### config.mk
export PLATFORM = asap7
export DESIGN_NAME = logs_voice
export DESIGN_NICKNAME = d
export VERILOG_FILES = /design/src/rtl/logs_voice.sv
export SDC_FILE = /design/constraint.sdc
export NUM_CORES = 1
export LEC_CHECK = 0
export BUFFER_PORTS_ARGS = -buffer_cell BUFx2_ASAP7_75t_R
export CAP_MARGIN = 10
export CORE_MARGIN = 2
export CORE_UTILIZATION = 40
export CORNER = BC
export CTS_CLUSTER_DIAMETER = 15
export DETAILED_ROUTE_END_ITERATION = 7
export PLACE_DENSITY = 0.56
export SKIP_CTS_REPAIR_TIMING = 1
export SYNTH_ARGS = -nofsm -noshare
export SYNTH_HDL_FRONTEND = slang
export SYNTH_SLANG_ARGS = --single-unit
### constraint.sdc
# times in ps, capacitances in fF
create_clock -name clk -period 290 [get_ports clk]
set_input_delay 29 -clock clk [delete_from_list [all_inputs] [get_ports clk]]
set_output_delay 29 -clock clk [all_outputs]
set_load 10 [all_outputs]
### src/rtl/logs_voice.sv
// ---------------------------------------------------------------------------
// logs_voice
//
// One square-wave tone voice producing a single 1-bit audio line for the
// mixer. Notes arrive over a valid/ready handshake into a one-entry pending
// register. A queued note is swapped in on the exact edge the current note
// ends, so consecutive notes play without a silent gap.
//
// Ports:
//   clk          clock
//   reset        synchronous reset, active-high
//   note_valid   upstream offers a note
//   note_ready   voice can accept a note (combinational: !pend_full && !reset)
//   note_period  half-period in clk cycles; 0 = rest
//   note_dur     note length in tick strobes; 0 = zero-length note
//   tick         one-cycle duration time-base strobe
//   audio_out    registered square-wave output
//   busy         registered; high while playing or while a note is pending
// ---------------------------------------------------------------------------
module logs_voice #(
  parameter int PBITS = 12,
  parameter int DBITS = 8
) (
  input  logic             clk,
  input  logic             reset,
  input  logic             note_valid,
  output logic             note_ready,
  input  logic [PBITS-1:0] note_period,
  input  logic [DBITS-1:0] note_dur,
  input  logic             tick,
  output logic             audio_out,
  output logic             busy
);

  typedef enum logic [0:0] {
    IDLE = 1'b0,
    PLAY = 1'b1
  } state_t;

  state_t           state;
  state_t           state_next;

  logic             pend_full;
  logic             pend_full_next;
  logic [PBITS-1:0] pend_period;
  logic [DBITS-1:0] pend_dur;

  logic [PBITS-1:0] period_r;
  logic [PBITS-1:0] phase_cnt;
  logic [DBITS-1:0] dur_cnt;

  logic             accept;
  logic             load;
  logic             note_end;
  logic             phase_wrap;

  // Ready looks only at the registered pending flag, so a note can never be
  // accepted on the same edge the pending entry is moved into the player.
  assign note_ready = !pend_full && !reset;
  assign accept     = note_valid && note_ready;

  // Last cycle of a half-period. Only used when period_r is nonzero, so the
  // subtraction never has to represent -1.
  assign phase_wrap = (phase_cnt == (period_r - PBITS'(1)));

  // Next-state logic. A zero-length note ends on its first PLAY cycle
  // whatever tick does. A note ending with another one pending reloads on
  // the same edge and stays in PLAY.
  always_comb begin
    state_next     = state;
    load           = 1'b0;
    note_end       = 1'b0;
    pend_full_next = pend_full;

    case (state)
      IDLE: begin
        if (pend_full) begin
          load       = 1'b1;
          state_next = PLAY;
        end
      end
      PLAY: begin
        note_end = (dur_cnt == '0) || (tick && (dur_cnt == DBITS'(1)));
        if (note_end) begin
          if (pend_full) begin
            load       = 1'b1;
            state_next = PLAY;
          end else begin
            state_next = IDLE;
          end
        end
      end
    endcase

    // accept and load are mutually exclusive: accept needs an empty
    // pending entry and load needs a full one.
    if (load) begin
      pend_full_next = 1'b0;
    end else if (accept) begin
      pend_full_next = 1'b1;
    end
  end

  // State, pending register and busy flag.
  always_ff @(posedge clk) begin
    if (reset) begin
      state       <= IDLE;
      pend_full   <= 1'b0;
      pend_period <= '0;
      pend_dur    <= '0;
      busy        <= 1'b0;
    end else begin
      state     <= state_next;
      pend_full <= pend_full_next;
      if (accept) begin
        pend_period <= note_period;
        pend_dur    <= note_dur;
      end
      busy <= (state_next == PLAY) || pend_full_next;
    end
  end

  // Active note: phase counter, duration counter and the square-wave level.
  // A load restarts the waveform low with a fresh phase. Any tick on the load
  // edge is dropped because dur_cnt is overwritten.
  always_ff @(posedge clk) begin
    if (reset) begin
      period_r  <= '0;
      phase_cnt <= '0;
      dur_cnt   <= '0;
      audio_out <= 1'b0;
    end else if (load) begin
      period_r  <= pend_period;
      dur_cnt   <= pend_dur;
      phase_cnt <= '0;
      audio_out <= 1'b0;
    end else if ((state == PLAY) && !note_end) begin
      if (tick && (dur_cnt > DBITS'(1))) begin
        dur_cnt <= dur_cnt - DBITS'(1);
      end
      if (period_r == '0) begin
        phase_cnt <= '0;
        audio_out <= 1'b0;
      end else if (phase_wrap) begin
        phase_cnt <= '0;
        audio_out <= !audio_out;
      end else begin
        phase_cnt <= phase_cnt + PBITS'(1);
      end
    end else begin
      phase_cnt <= '0;
      audio_out <= 1'b0;
    end
  end

endmodule

# Word level (Yosys, flattened, before mapping)
# Index checks and enable logic that the tools add are counted.
dict set report word_totals {
  register_bits 56
  input_bits 24
  word_cells 46
}
dict set report classes {
  n_addsub 3
  magnitude_cmp 1
  n_eq_ne 2
  n_mux 11
  bitwise 2
  reduce_logical 18
}
# op n
set ops {}
lappend ops {{two-way mux 8 bit} 3}
lappend ops {{adder 12 x 1 -> 12 bit, second input constant} 1}
lappend ops {{== test 12 bit} 1}
lappend ops {{zero test 12 bit} 1}
lappend ops {{subtractor 12 x 1 -> 12 bit, second input constant} 1}
lappend ops {{== test 8 x 1 -> 1 bit, second input constant} 1}
lappend ops {{> comparator 8 x 1 -> 1 bit, second input constant} 1}
lappend ops {{zero test 8 bit} 1}
lappend ops {{subtractor 8 x 1 -> 8 bit, second input constant} 1}
lappend ops {{two-way mux 1 bit} 6}
lappend ops {{logical AND 1 bit} 5}
lappend ops {{OR reduction 5 bit} 1}
lappend ops {{zero test 1 bit} 4}
lappend ops {{one-hot mux 1 bit (2 select lines)} 2}
lappend ops {{nonzero test 2 bit} 2}
lappend ops {{OR reduction 4 bit} 1}
lappend ops {{logical OR 1 bit} 2}
lappend ops {{inverter 1 bit} 2}
lappend ops {{AND reduction 2 bit} 1}

# Depth between registers and ports, before layout
# Gate-level depths: netlist of run 1.
dict set report logic_depth {
  word_depth 8
  depth_mapped 8
}

# Worst setup path before layout of run 1
# Ideal clock, no wire load.
dict set report synth_path {
  path_kind {reg2reg}
  startpoint {reg period_r[4]}
  endpoint {reg phase_cnt[8]}
  arrival_ps 225.3
  required_time_ps 283.0
  setup_slack_ps 57.8
  stages_incl_launch_ff 8
  path_cell_list {DFFHQNx1 AND4x1 AND3x1 XNOR2x2 OR5x1 OA21x2 BUFx6f AND3x4}
}
dict set report synth_between {
  elab_chain_len 3
  word_cells_on_any_way 4
  classes_between {1 x add/sub; 1 x eq/ne; 2 x reduce/logical}
}
# element line_no
set synth_rtl {}
lappend synth_rtl {{start, declared} 48} ;# logic [PBITS-1:0] period_r;
lappend synth_rtl {{start signal, assigned} 133} ;# period_r <= pend_period;
lappend synth_rtl {{subtractor 12 x 1 -> 12 bit} 64} ;# assign phase_wrap = (phase_cnt == (period_r - PBITS'(1)));
lappend synth_rtl {{== test 12 bit} 64}
lappend synth_rtl {{OR reduction 5 bit (no line) (*)} -}
lappend synth_rtl {{end signal, assigned} 148} ;# phase_cnt <= phase_cnt + PBITS'(1);
lappend synth_rtl {{end, declared} 49} ;# logic [PBITS-1:0] phase_cnt;
# Mark *: on every way between the ends. The rest lies on a longest branch, timed or not.
# A chain may end at the register's enable or synchronous reset.

# Worst setup path in the final report of run 1
dict set report layout_path {
  startpoint {reg period_r[1]}
  endpoint {reg phase_cnt[9]}
}
# Same word-level chain as after synthesis.

==> results of run 1 <==
cells in the mapped netlist, types with 3 or more instances:
library cell	number	share of area (%)
OAI21x1	12	3.3
AND2x2	10	2.1
AO32x1	4	1.1
XOR2x2	8	3.1
OR2x2	5	1.0
BUFx6f	3	1.0
NAND2x1	24	5.0
AND4x1	7	1.7
OR3x1	27	5.6
AND3x4	6	2.9
AO21x1	28	5.8
NOR2x1	5	1.0
XNOR2x2	10	3.8
AOI21x1	6	1.7
INVx1	48	5.0
BUFx2	13	2.3
OA211x2	13	3.6
DFFHQNx1	56	39
OA21x2	5	1.2
AND3x1	12	2.5
cell type report:
cell class | instances | area (µm²) | area share (%)
timing repair buffer | 63 | 4.680 | 9.677
multi-input combinational | 200 | 21.99 | 45.46
inverter | 48 | 2.100 | 4.341
tap | 74 | 2.158 | 4.462
sequential | 56 | 16.33 | 33.77
clock inverter | 1 | 0.07290 | 0.1507
clock buffer | 7 | 1.035 | 2.140
sequential cells by signal, indices dropped and copies added, names as in the netlist:
| signal | count |
|---|---|
| pend_period | 12 |
| period_r | 12 |
| phase_cnt | 12 |
| dur_cnt | 8 |
| pend_dur | 8 |
| audio_out | 1 |
| busy | 1 |
| pend_full | 1 |
| state | 1 |
final timing paths:
check / depth (start not counted) / slack (ps) / endpoint
min reg2reg: 2 / 49 / dur_cnt[6]
max reg2reg: 6 / 38 / phase_cnt[9]
max: 6 / 38 / phase_cnt[9]
min: 3 / 5 / pend_dur[5]
critical path, stage by stage (launching register included):
cell,delay (ps)
DFFHQNx1,56
AND3x1,47
AND3x1,26
XNOR2x2,25
OR5x1,38
OA21x2,34
AND3x4,25
kinds of logic (layout without fill, tap and decap cells):
group | Yosys count | after routing | synth area share, %
xor gates and xnor gates | 19 | 19 | 7.304
buffers and inverters | 65 | 119 | 8.591
and+or+nand+nor | 106 | 106 | 25.15
DFF | 56 | 56 | 38.96
AOI/OAI and AO/OA | 75 | 75 | 20.00
through the flow:
stage	utilization, %	total power [µW]	cell area (µm²)
2_1_floorplan	-	582.0	41.92
3_3_place_gp	44.36	601.5	44.99
3_5_place_dp	44.36	602.2	44.99
4_1_cts	45.46	790.7	46.10
5_1_grt	47.69	821.3	48.36
6_report	47.69	795.4	48.36
metal layers:
layer | track usage, % | vias up | wire length, µm
M1 | - | 1181 | -
M2 | 10.66 | 1418 | 341
M3 | 7.340 | 73 | 310
M4 | 2.451 | 14 | 48
M5 | 1.093 | 0 | 17
M6 | 0 | 0 | 0
M7 | 0 | - | 0
power breakdown:
group          internal [µW]  total, µW  switching [µW]
clock network           95.7        195            98.9
logic                    128        245             117
registers                330        356            26.7
total                    553        795             242
==> run metrics, run 1 <==
status=completed; Mapped Cells=approximately 320; Max Cap Viol=0; via/cell ratio=5.982; Worst Hold Class=in2reg; worst endpoint required time=337 ps; DP HPWL=505.2 µm; clock sink count=56; core area=~100 µm²; Hold WS=roughly 5.3 ps; peak supply drop=between 6 and 7 mV; WS Path Type=reg2reg; Starting Density=between 40% and 50%; crit share post-route=between 80% and 90%; total CTS buffers=5; post-detailed-route count of antenna-violating nets=0; routability cong.=0.5189; post-synth cell types=34; P_leak=roughly 0.030 µW; Tmin final=approximately 250 ps; CTS tree=done; # IOs=27; power per cell area=16,450 mW/mm²; measured slew at the worst slew-check pin=about 110 ps; initial detailed-routing violation count=70; first-pass GRT wire length=roughly 1100 µm; fin cells=around 450; total wire length=roughly 720 µm; drt drc=0; Final Hold Viols=0; clock slew seen by the registers of the worst setup and hold paths=a little under 40 ps; mapped cell area=around 42 µm²; # diodes=0; Synth async-reset ratio=0%; commonest non-fill, non-tap cell in the layout=BUFx2; wire length per cell=1.601 µm; DRT Pass-1 Iters=2; Post-Syn Area per Cell=around 0.13 µm²; total gr overflow=0; Die Span X=~14 µm; Worst setup SP type=register; vias in the first global route=roughly 2,400; final worst setup slack=approximately 38 ps; H-tree levels=2; Filler Cells Inserted=roughly 550; Synthesis Warnings=1; Max Root-Sink Buffers=2; worst reg2reg path startpoint=period_r[1]; share of cells above drive strength 1=a little over a third; hold path start=note_dur[5]; chip height=~14 µm; most frequent cells in the layout=BUFx2, DFFHQNx1, INVx1; Slew Limit Fails=0; Mapped Nets=between 300 and 400; clock skew=5.730 ps; PortBufs=26; largest net degree at the start of global routing=32; pre-CTS setup slack=37.76 ps; Synth Flop Type=DFFHQNx1; row count=37; flops & latches, synth=between 50 and 60; sequential area share after synthesis=38.96%; Highest Clock Rate=about 4000 MHz; Via Count=approximately 2,700; final net count=between 300 and 400; critical path peak fanout=12; Setup violations, final=0; Data arrival, critical path=299 ps; synth-to-layout area growth=15.38%; Clock Tree Root=BUFx2; Total GRT Usage=under 10%; Worst slew margin=64.15%; CP startpoint=period_r[1]; CP endpoint kind=register; RSZ-0062 raised after global routing=no; setup TNS=0 ps; Cell Count Post-Placement=410; worst skew pair latency=about 47 ps; Die Area=approximately 200 µm²
No activity file was read; power rests on OpenSTA's default activity.
==> run 2: changes to the inputs <==
--- a/config.mk
+++ b/config.mk
@@ -6,13 +6,12 @@
 export NUM_CORES = 1
 export LEC_CHECK = 0
 export BUFFER_PORTS_ARGS = -buffer_cell BUFx2_ASAP7_75t_R
-export CAP_MARGIN = 10
 export CORE_MARGIN = 2
-export CORE_UTILIZATION = 40
+export CORE_UTILIZATION = 60
 export CORNER = BC
 export CTS_CLUSTER_DIAMETER = 15
 export DETAILED_ROUTE_END_ITERATION = 7
-export PLACE_DENSITY = 0.56
+export PLACE_DENSITY = 0.79
 export SKIP_CTS_REPAIR_TIMING = 1
 export SYNTH_ARGS = -nofsm -noshare
 export SYNTH_HDL_FRONTEND = slang
==> run metrics, run 2 (same netlist as run 1, synthesis figures left out) <==
total gr overflow=0 (unchanged); H-tree levels=2 (unchanged); Data arrival, critical path=299 ps (about the same); crit path to=phase_cnt[6]; critical-path cell list=AND3x1 > AND3x1 > XNOR2x2 > OR5x1 > OA21x2 > AND3x4; PortBufs=26 (unchanged); peak supply drop=3.913 mV (-38%); vias in the first global route=2,413 (+2.2%); hold depth=3 (unchanged); master of the slowest instance on the critical path=DFFHQNx1; core area=66.92 µm² (-34%); post-detailed-route count of antenna-violating nets=0 (unchanged); drt drc=0 (unchanged); largest net degree at the start of global routing=42 (+31%); Via Count=2,655 (-1.2%); WS Path Type=reg2reg; first-pass GRT wire length=1071 µm (-5.7%); Worst slew margin=64.62% (+0.47 points); total wire length=645 µm (-10%); DRT Pass-1 Iters=3 (+1); # diodes=0 (unchanged); Reg-to-Reg End=phase_cnt[6]; Crit path largest cell delay=56 ps (about the same); Die Area=152.7 µm² (-25%); via/cell ratio=6.262 (+4.7%); P_leak=0.02970 µW (-2.0%); DP HPWL=463.3 µm (-8.3%); row count=30 (-19%); Slew Limit Fails=0 (unchanged); status=completed; Worst Hold Class=in2reg; measured slew at the worst slew-check pin=113.2 ps (-1.498 ps); synth-to-layout area growth=12.21%; chip height=12.36 µm (-13%); Regs by FF count=pend_period x12, period_r x12, phase_cnt x12; worst reg2reg path startpoint=period_r[1]; Final Util=70.28% (+23 points); worst endpoint required time=335 ps (-2 ps); Die Span X=12.36 µm (-13%); Starting Density=62.64% (+21 points); Highest Clock Rate=3936 MHz (-0.78%); final net count=387 (-2.8%); CTS tree=done; Clock Tree Root=BUFx2; Total GRT Usage=5.177% (+0.81 points); Hold WS=3.991 ps (-1.309 ps); Setup violations, final=0 (unchanged); RSZ-0062 raised after global routing=no; most frequent cells in the layout=DFFHQNx1, BUFx2, INVx1; power per cell area=16,440 mW/mm² (about the same); setup TNS=0 ps (unchanged); clock skew=5.874 ps (+0.1440 ps); initial detailed-routing violation count=74 (+5.7%); CP startpoint=period_r[1]; CP endpoint kind=register; share of cells above drive strength 1=34.34% (-1.9 points); # IOs=27 (unchanged); Max Root-Sink Buffers=2 (unchanged); critical path peak fanout=12 (unchanged); R2R setup slack=36 ps (-2 ps); routability cong.=0.5717 (+10%); worst skew pair latency=46 ps (about the same); most used cell, CP=AND3x1; commonest non-fill, non-tap cell in the layout=DFFHQNx1; R2R depth=6 (unchanged); crit share post-route=87.61% (+0.68 points); Tmin final=254.1 ps (+1.980 ps); total CTS buffers=5 (unchanged); clock slew seen by the registers of the worst setup and hold paths=41 ps (+2 ps); Worst setup SP type=register; wire length per cell=1.521 µm (-5.0%); Max Cap Viol=0 (unchanged); clock sink count=56 (unchanged); Final Hold Viols=0 (unchanged)
## run 2: worst min-delay path by stage
stage | startpoint | to | slack, ps
3_3_place_gp | note_dur[2] | pend_dur[2] | 44
6_report | note_dur[2] | pend_dur[2] | 4
3_5_place_dp | note_period[7] | pend_period[7] | 45
5_1_grt | note_dur[3] | pend_dur[3] | 1
4_1_cts | note_dur[7] | pend_dur[7] | -8
2_1_floorplan | note_dur[1] | pend_dur[1] | 33
## run 2: metal layers
layer,wire [µm],GRT usage [%],vias up
M4,52,2.551,14
M1,-,-,1160
M3,285,9.741,85
M6,0,0,0
M2,290,11.82,1396
M5,16,1.159,0
M7,0,0,-
## run 2: metrics by stage
step	cell area, µm²	power, µW	cells	worst slack, ps
2_1_floorplan	41.92	582.0	321	57.79
4_1_cts	45.58	768.7	404	38.45
6_report	47.04	773.2	424	35.92
3_3_place_gp	44.59	598.9	396	42.24
5_1_grt	47.04	796.8	424	31.60
3_5_place_dp	44.59	601.2	396	38.85
## run 2: layout make-up
type                    instances  area [µm²]
multi-input cells             200       21.99
repair buffers                 52       3.878
inverters                      48       2.100
clock buffers                   6      0.8019
fillers                       347       19.89
flip-flops and latches         56       16.33
well taps                      60       1.750
clock inverters                 2      0.1895
## run 2: where the power goes
part / internal, µW / switching, µW
clock network: 75.9 / 99.5
logic: 125 / 116
registers: 330 / 26.8
total: 531 / 242
## run 2: critical path: cells and delay by family, from the launching register on
kind                      cells  cell delay [ps]
AOI/OAI and AO/OA             1               34
xor gates and xnor gates      1               25
DFF                           1               56
and+or+nand+nor               4              136
==> run 3: changes to the inputs <==
--- a/config.mk
+++ b/config.mk
@@ -7,11 +7,12 @@
 export LEC_CHECK = 0
 export BUFFER_PORTS_ARGS = -buffer_cell BUFx2_ASAP7_75t_R
 export CORE_MARGIN = 2
-export CORE_UTILIZATION = 60
+export CORE_UTILIZATION = 30
 export CORNER = BC
 export CTS_CLUSTER_DIAMETER = 15
 export DETAILED_ROUTE_END_ITERATION = 7
-export PLACE_DENSITY = 0.79
+export PLACE_DENSITY = 0.45
+export REMOVE_ABC_BUFFERS = 1
 export SKIP_CTS_REPAIR_TIMING = 1
 export SYNTH_ARGS = -nofsm -noshare
 export SYNTH_HDL_FRONTEND = slang
==> run metrics, run 3 (same netlist as run 1, synthesis figures left out) <==
status=completed; via/cell ratio=5.886 (-6.0%); initial detailed-routing violation count=59 (-20%); total wire length=715 µm (+11%); clock sink count=56 (unchanged); Setup violations, final=0 (unchanged); setup TNS=0 ps (unchanged); total CTS buffers=5 (unchanged); measured slew at the worst slew-check pin=112.1 ps (-1.070 ps); switching pwr=241.3 µW (-0.40%); Total GRT Usage=3.672% (-1.5 points); final instance area=47.79 µm² (+1.6%); Highest Clock Rate=3991 MHz (+1.4%); peak supply drop=4.108 mV (+5.0%); area of placed instances=45.26 µm² (+1.5%); Hold WS=4.921 ps (+0.9298 ps); first-pass GRT wire length=1183 µm (+10%); CTS tree=done; chip height=15.82 µm (+28%); WS Path Type=reg2reg; P_leak=0.02972 µW (about the same); Max Root-Sink Buffers=2 (unchanged); worst skew pair latency=47 ps (about the same); Filler Cells Inserted=669 (+93%); final net count=386 (-0.26%); Regs by FF count=pend_period x12, period_r x12, phase_cnt x12; power per cell area=16,450 mW/mm² (about the same); most frequent cells in the layout=DFFHQNx1, INVx1, BUFx2; routed wl M4=35 µm (-33%); routability cong.=0.5015 (-12%); CP endpoint kind=register; synth-to-layout area growth=14.02%; Worst slew margin=64.95% (+0.33 points); clock skew=4.037 ps (-1.837 ps); Reg power frac=45.2% (-0.9 points); DRT Pass-1 Iters=3 (unchanged); clock slew seen by the registers of the worst setup and hold paths=24 ps (-17 ps); Max Cap Viol=0 (unchanged); Worst setup SP type=register; Logic pwr share=30.5% (-0.7 points); Die Area=250.3 µm² (+64%); crit share post-route=86.40% (-1.2 points); # diodes=0 (unchanged); critical path peak fanout=12 (unchanged); clock share of power=24.3% (+1.6 points); Internal=545.1 µW (+2.7%); Final Hold Viols=0 (unchanged); Clock Tree Root=BUFx4; largest net degree at the start of global routing=30 (-29%); Starting Density=30.81% (-32 points); DP HPWL=514.9 µm (+11%); final worst setup slack=39.43 ps (+3.506 ps); share of cells above drive strength 1=34.16% (-0.18 points); Via Count=2,643 (-0.45%); vias in the first global route=2,529 (+4.8%); Sw Share=30.68% (-0.65 points); M2 Routed Length=322 µm (+11%); total gr overflow=0 (unchanged); Worst Hold Class=in2reg; pre-CTS setup slack=36.40 ps (-2.446 ps); Slew Limit Fails=0 (unchanged); Die Span X=15.82 µm (+28%); # IOs=27 (unchanged); worst endpoint required time=336 ps (about the same); Tmin final=250.6 ps (-3.506 ps); Data arrival, critical path=297 ps (-2 ps); post-detailed-route count of antenna-violating nets=0 (unchanged); row count=43 (+43%); H-tree levels=2 (unchanged); commonest non-fill, non-tap cell in the layout=DFFHQNx1; PortBufs=26 (unchanged); RSZ-0062 raised after global routing=no; wire length per cell=1.592 µm (+4.7%); drt drc=0 (unchanged); core area=136.0 µm² (+100%); Final Power=786.4 µW (+1.7%); M3 Wirelength=322 µm (+13%)
==> run 3: changes by cell type in the layout (fill, tap and decap cells not counted), sizes merged <==
cell,previous run,this run
INV,50,49
==> run 3: worst max-delay path: stages, from the launching register on <==
cell      delay, ps
DFFHQNx1         53
AND3x1           47
AND3x1           26
XNOR2x2          25
OR5x1            39
OA21x2           35
AND3x4           25
==> run 3: layout make-up <==
| type | instances | area [µm²] | area share (%) |
|---|---|---|---|
| multi-input combinational | 200 | 21.99 | 46.00 |
| sequential | 56 | 16.33 | 34.17 |
| timing repair buffer | 51 | 3.791 | 7.932 |
| tap | 86 | 2.508 | 5.247 |
| inverter | 48 | 2.100 | 4.393 |
| clock buffer | 7 | 0.9769 | 2.044 |
| clock inverter | 1 | 0.1021 | 0.2135 |
==> run 3: power by group through the flow <==
stage | Clock, µW | Sequential [µW] | Combinational [µW]
6_report | 191 | 356 | 240
5_1_grt | 203 | 358 | 253
4_1_cts | 196 | 356 | 235
3_5_place_dp | 0 | 368 | 235
3_3_place_gp | 0 | 368 | 235
2_1_floorplan | 0 | 365 | 206
==> run 3: routing by layer <==
metal	up-vias	part of all wire [%]	global-route usage, %
M7	-	0	0
M6	0	0	0
M5	0	4.8	1.656
M4	23	4.9	1.745
M3	72	45	6.768
M2	1390	45	7.888
M1	1158	-	-
==> run 3: through the flow <==
stage,cells,util (%)
2_1_floorplan,304,-
3_3_place_gp,421,33.27
3_5_place_dp,421,33.27
4_1_cts,429,34.06
5_1_grt,449,35.13
6_report,449,35.13
==> run 3: path summary, 6_finish.rpt <==
check         startpoint           end  slack (ps)  depth (start not counted)
max          period_r[1]  phase_cnt[9]          39                          6
min          note_dur[0]   pend_dur[0]           5                          3
max reg2reg  period_r[1]  phase_cnt[9]          39                          6
min reg2reg  pend_dur[1]    dur_cnt[1]          47                          2
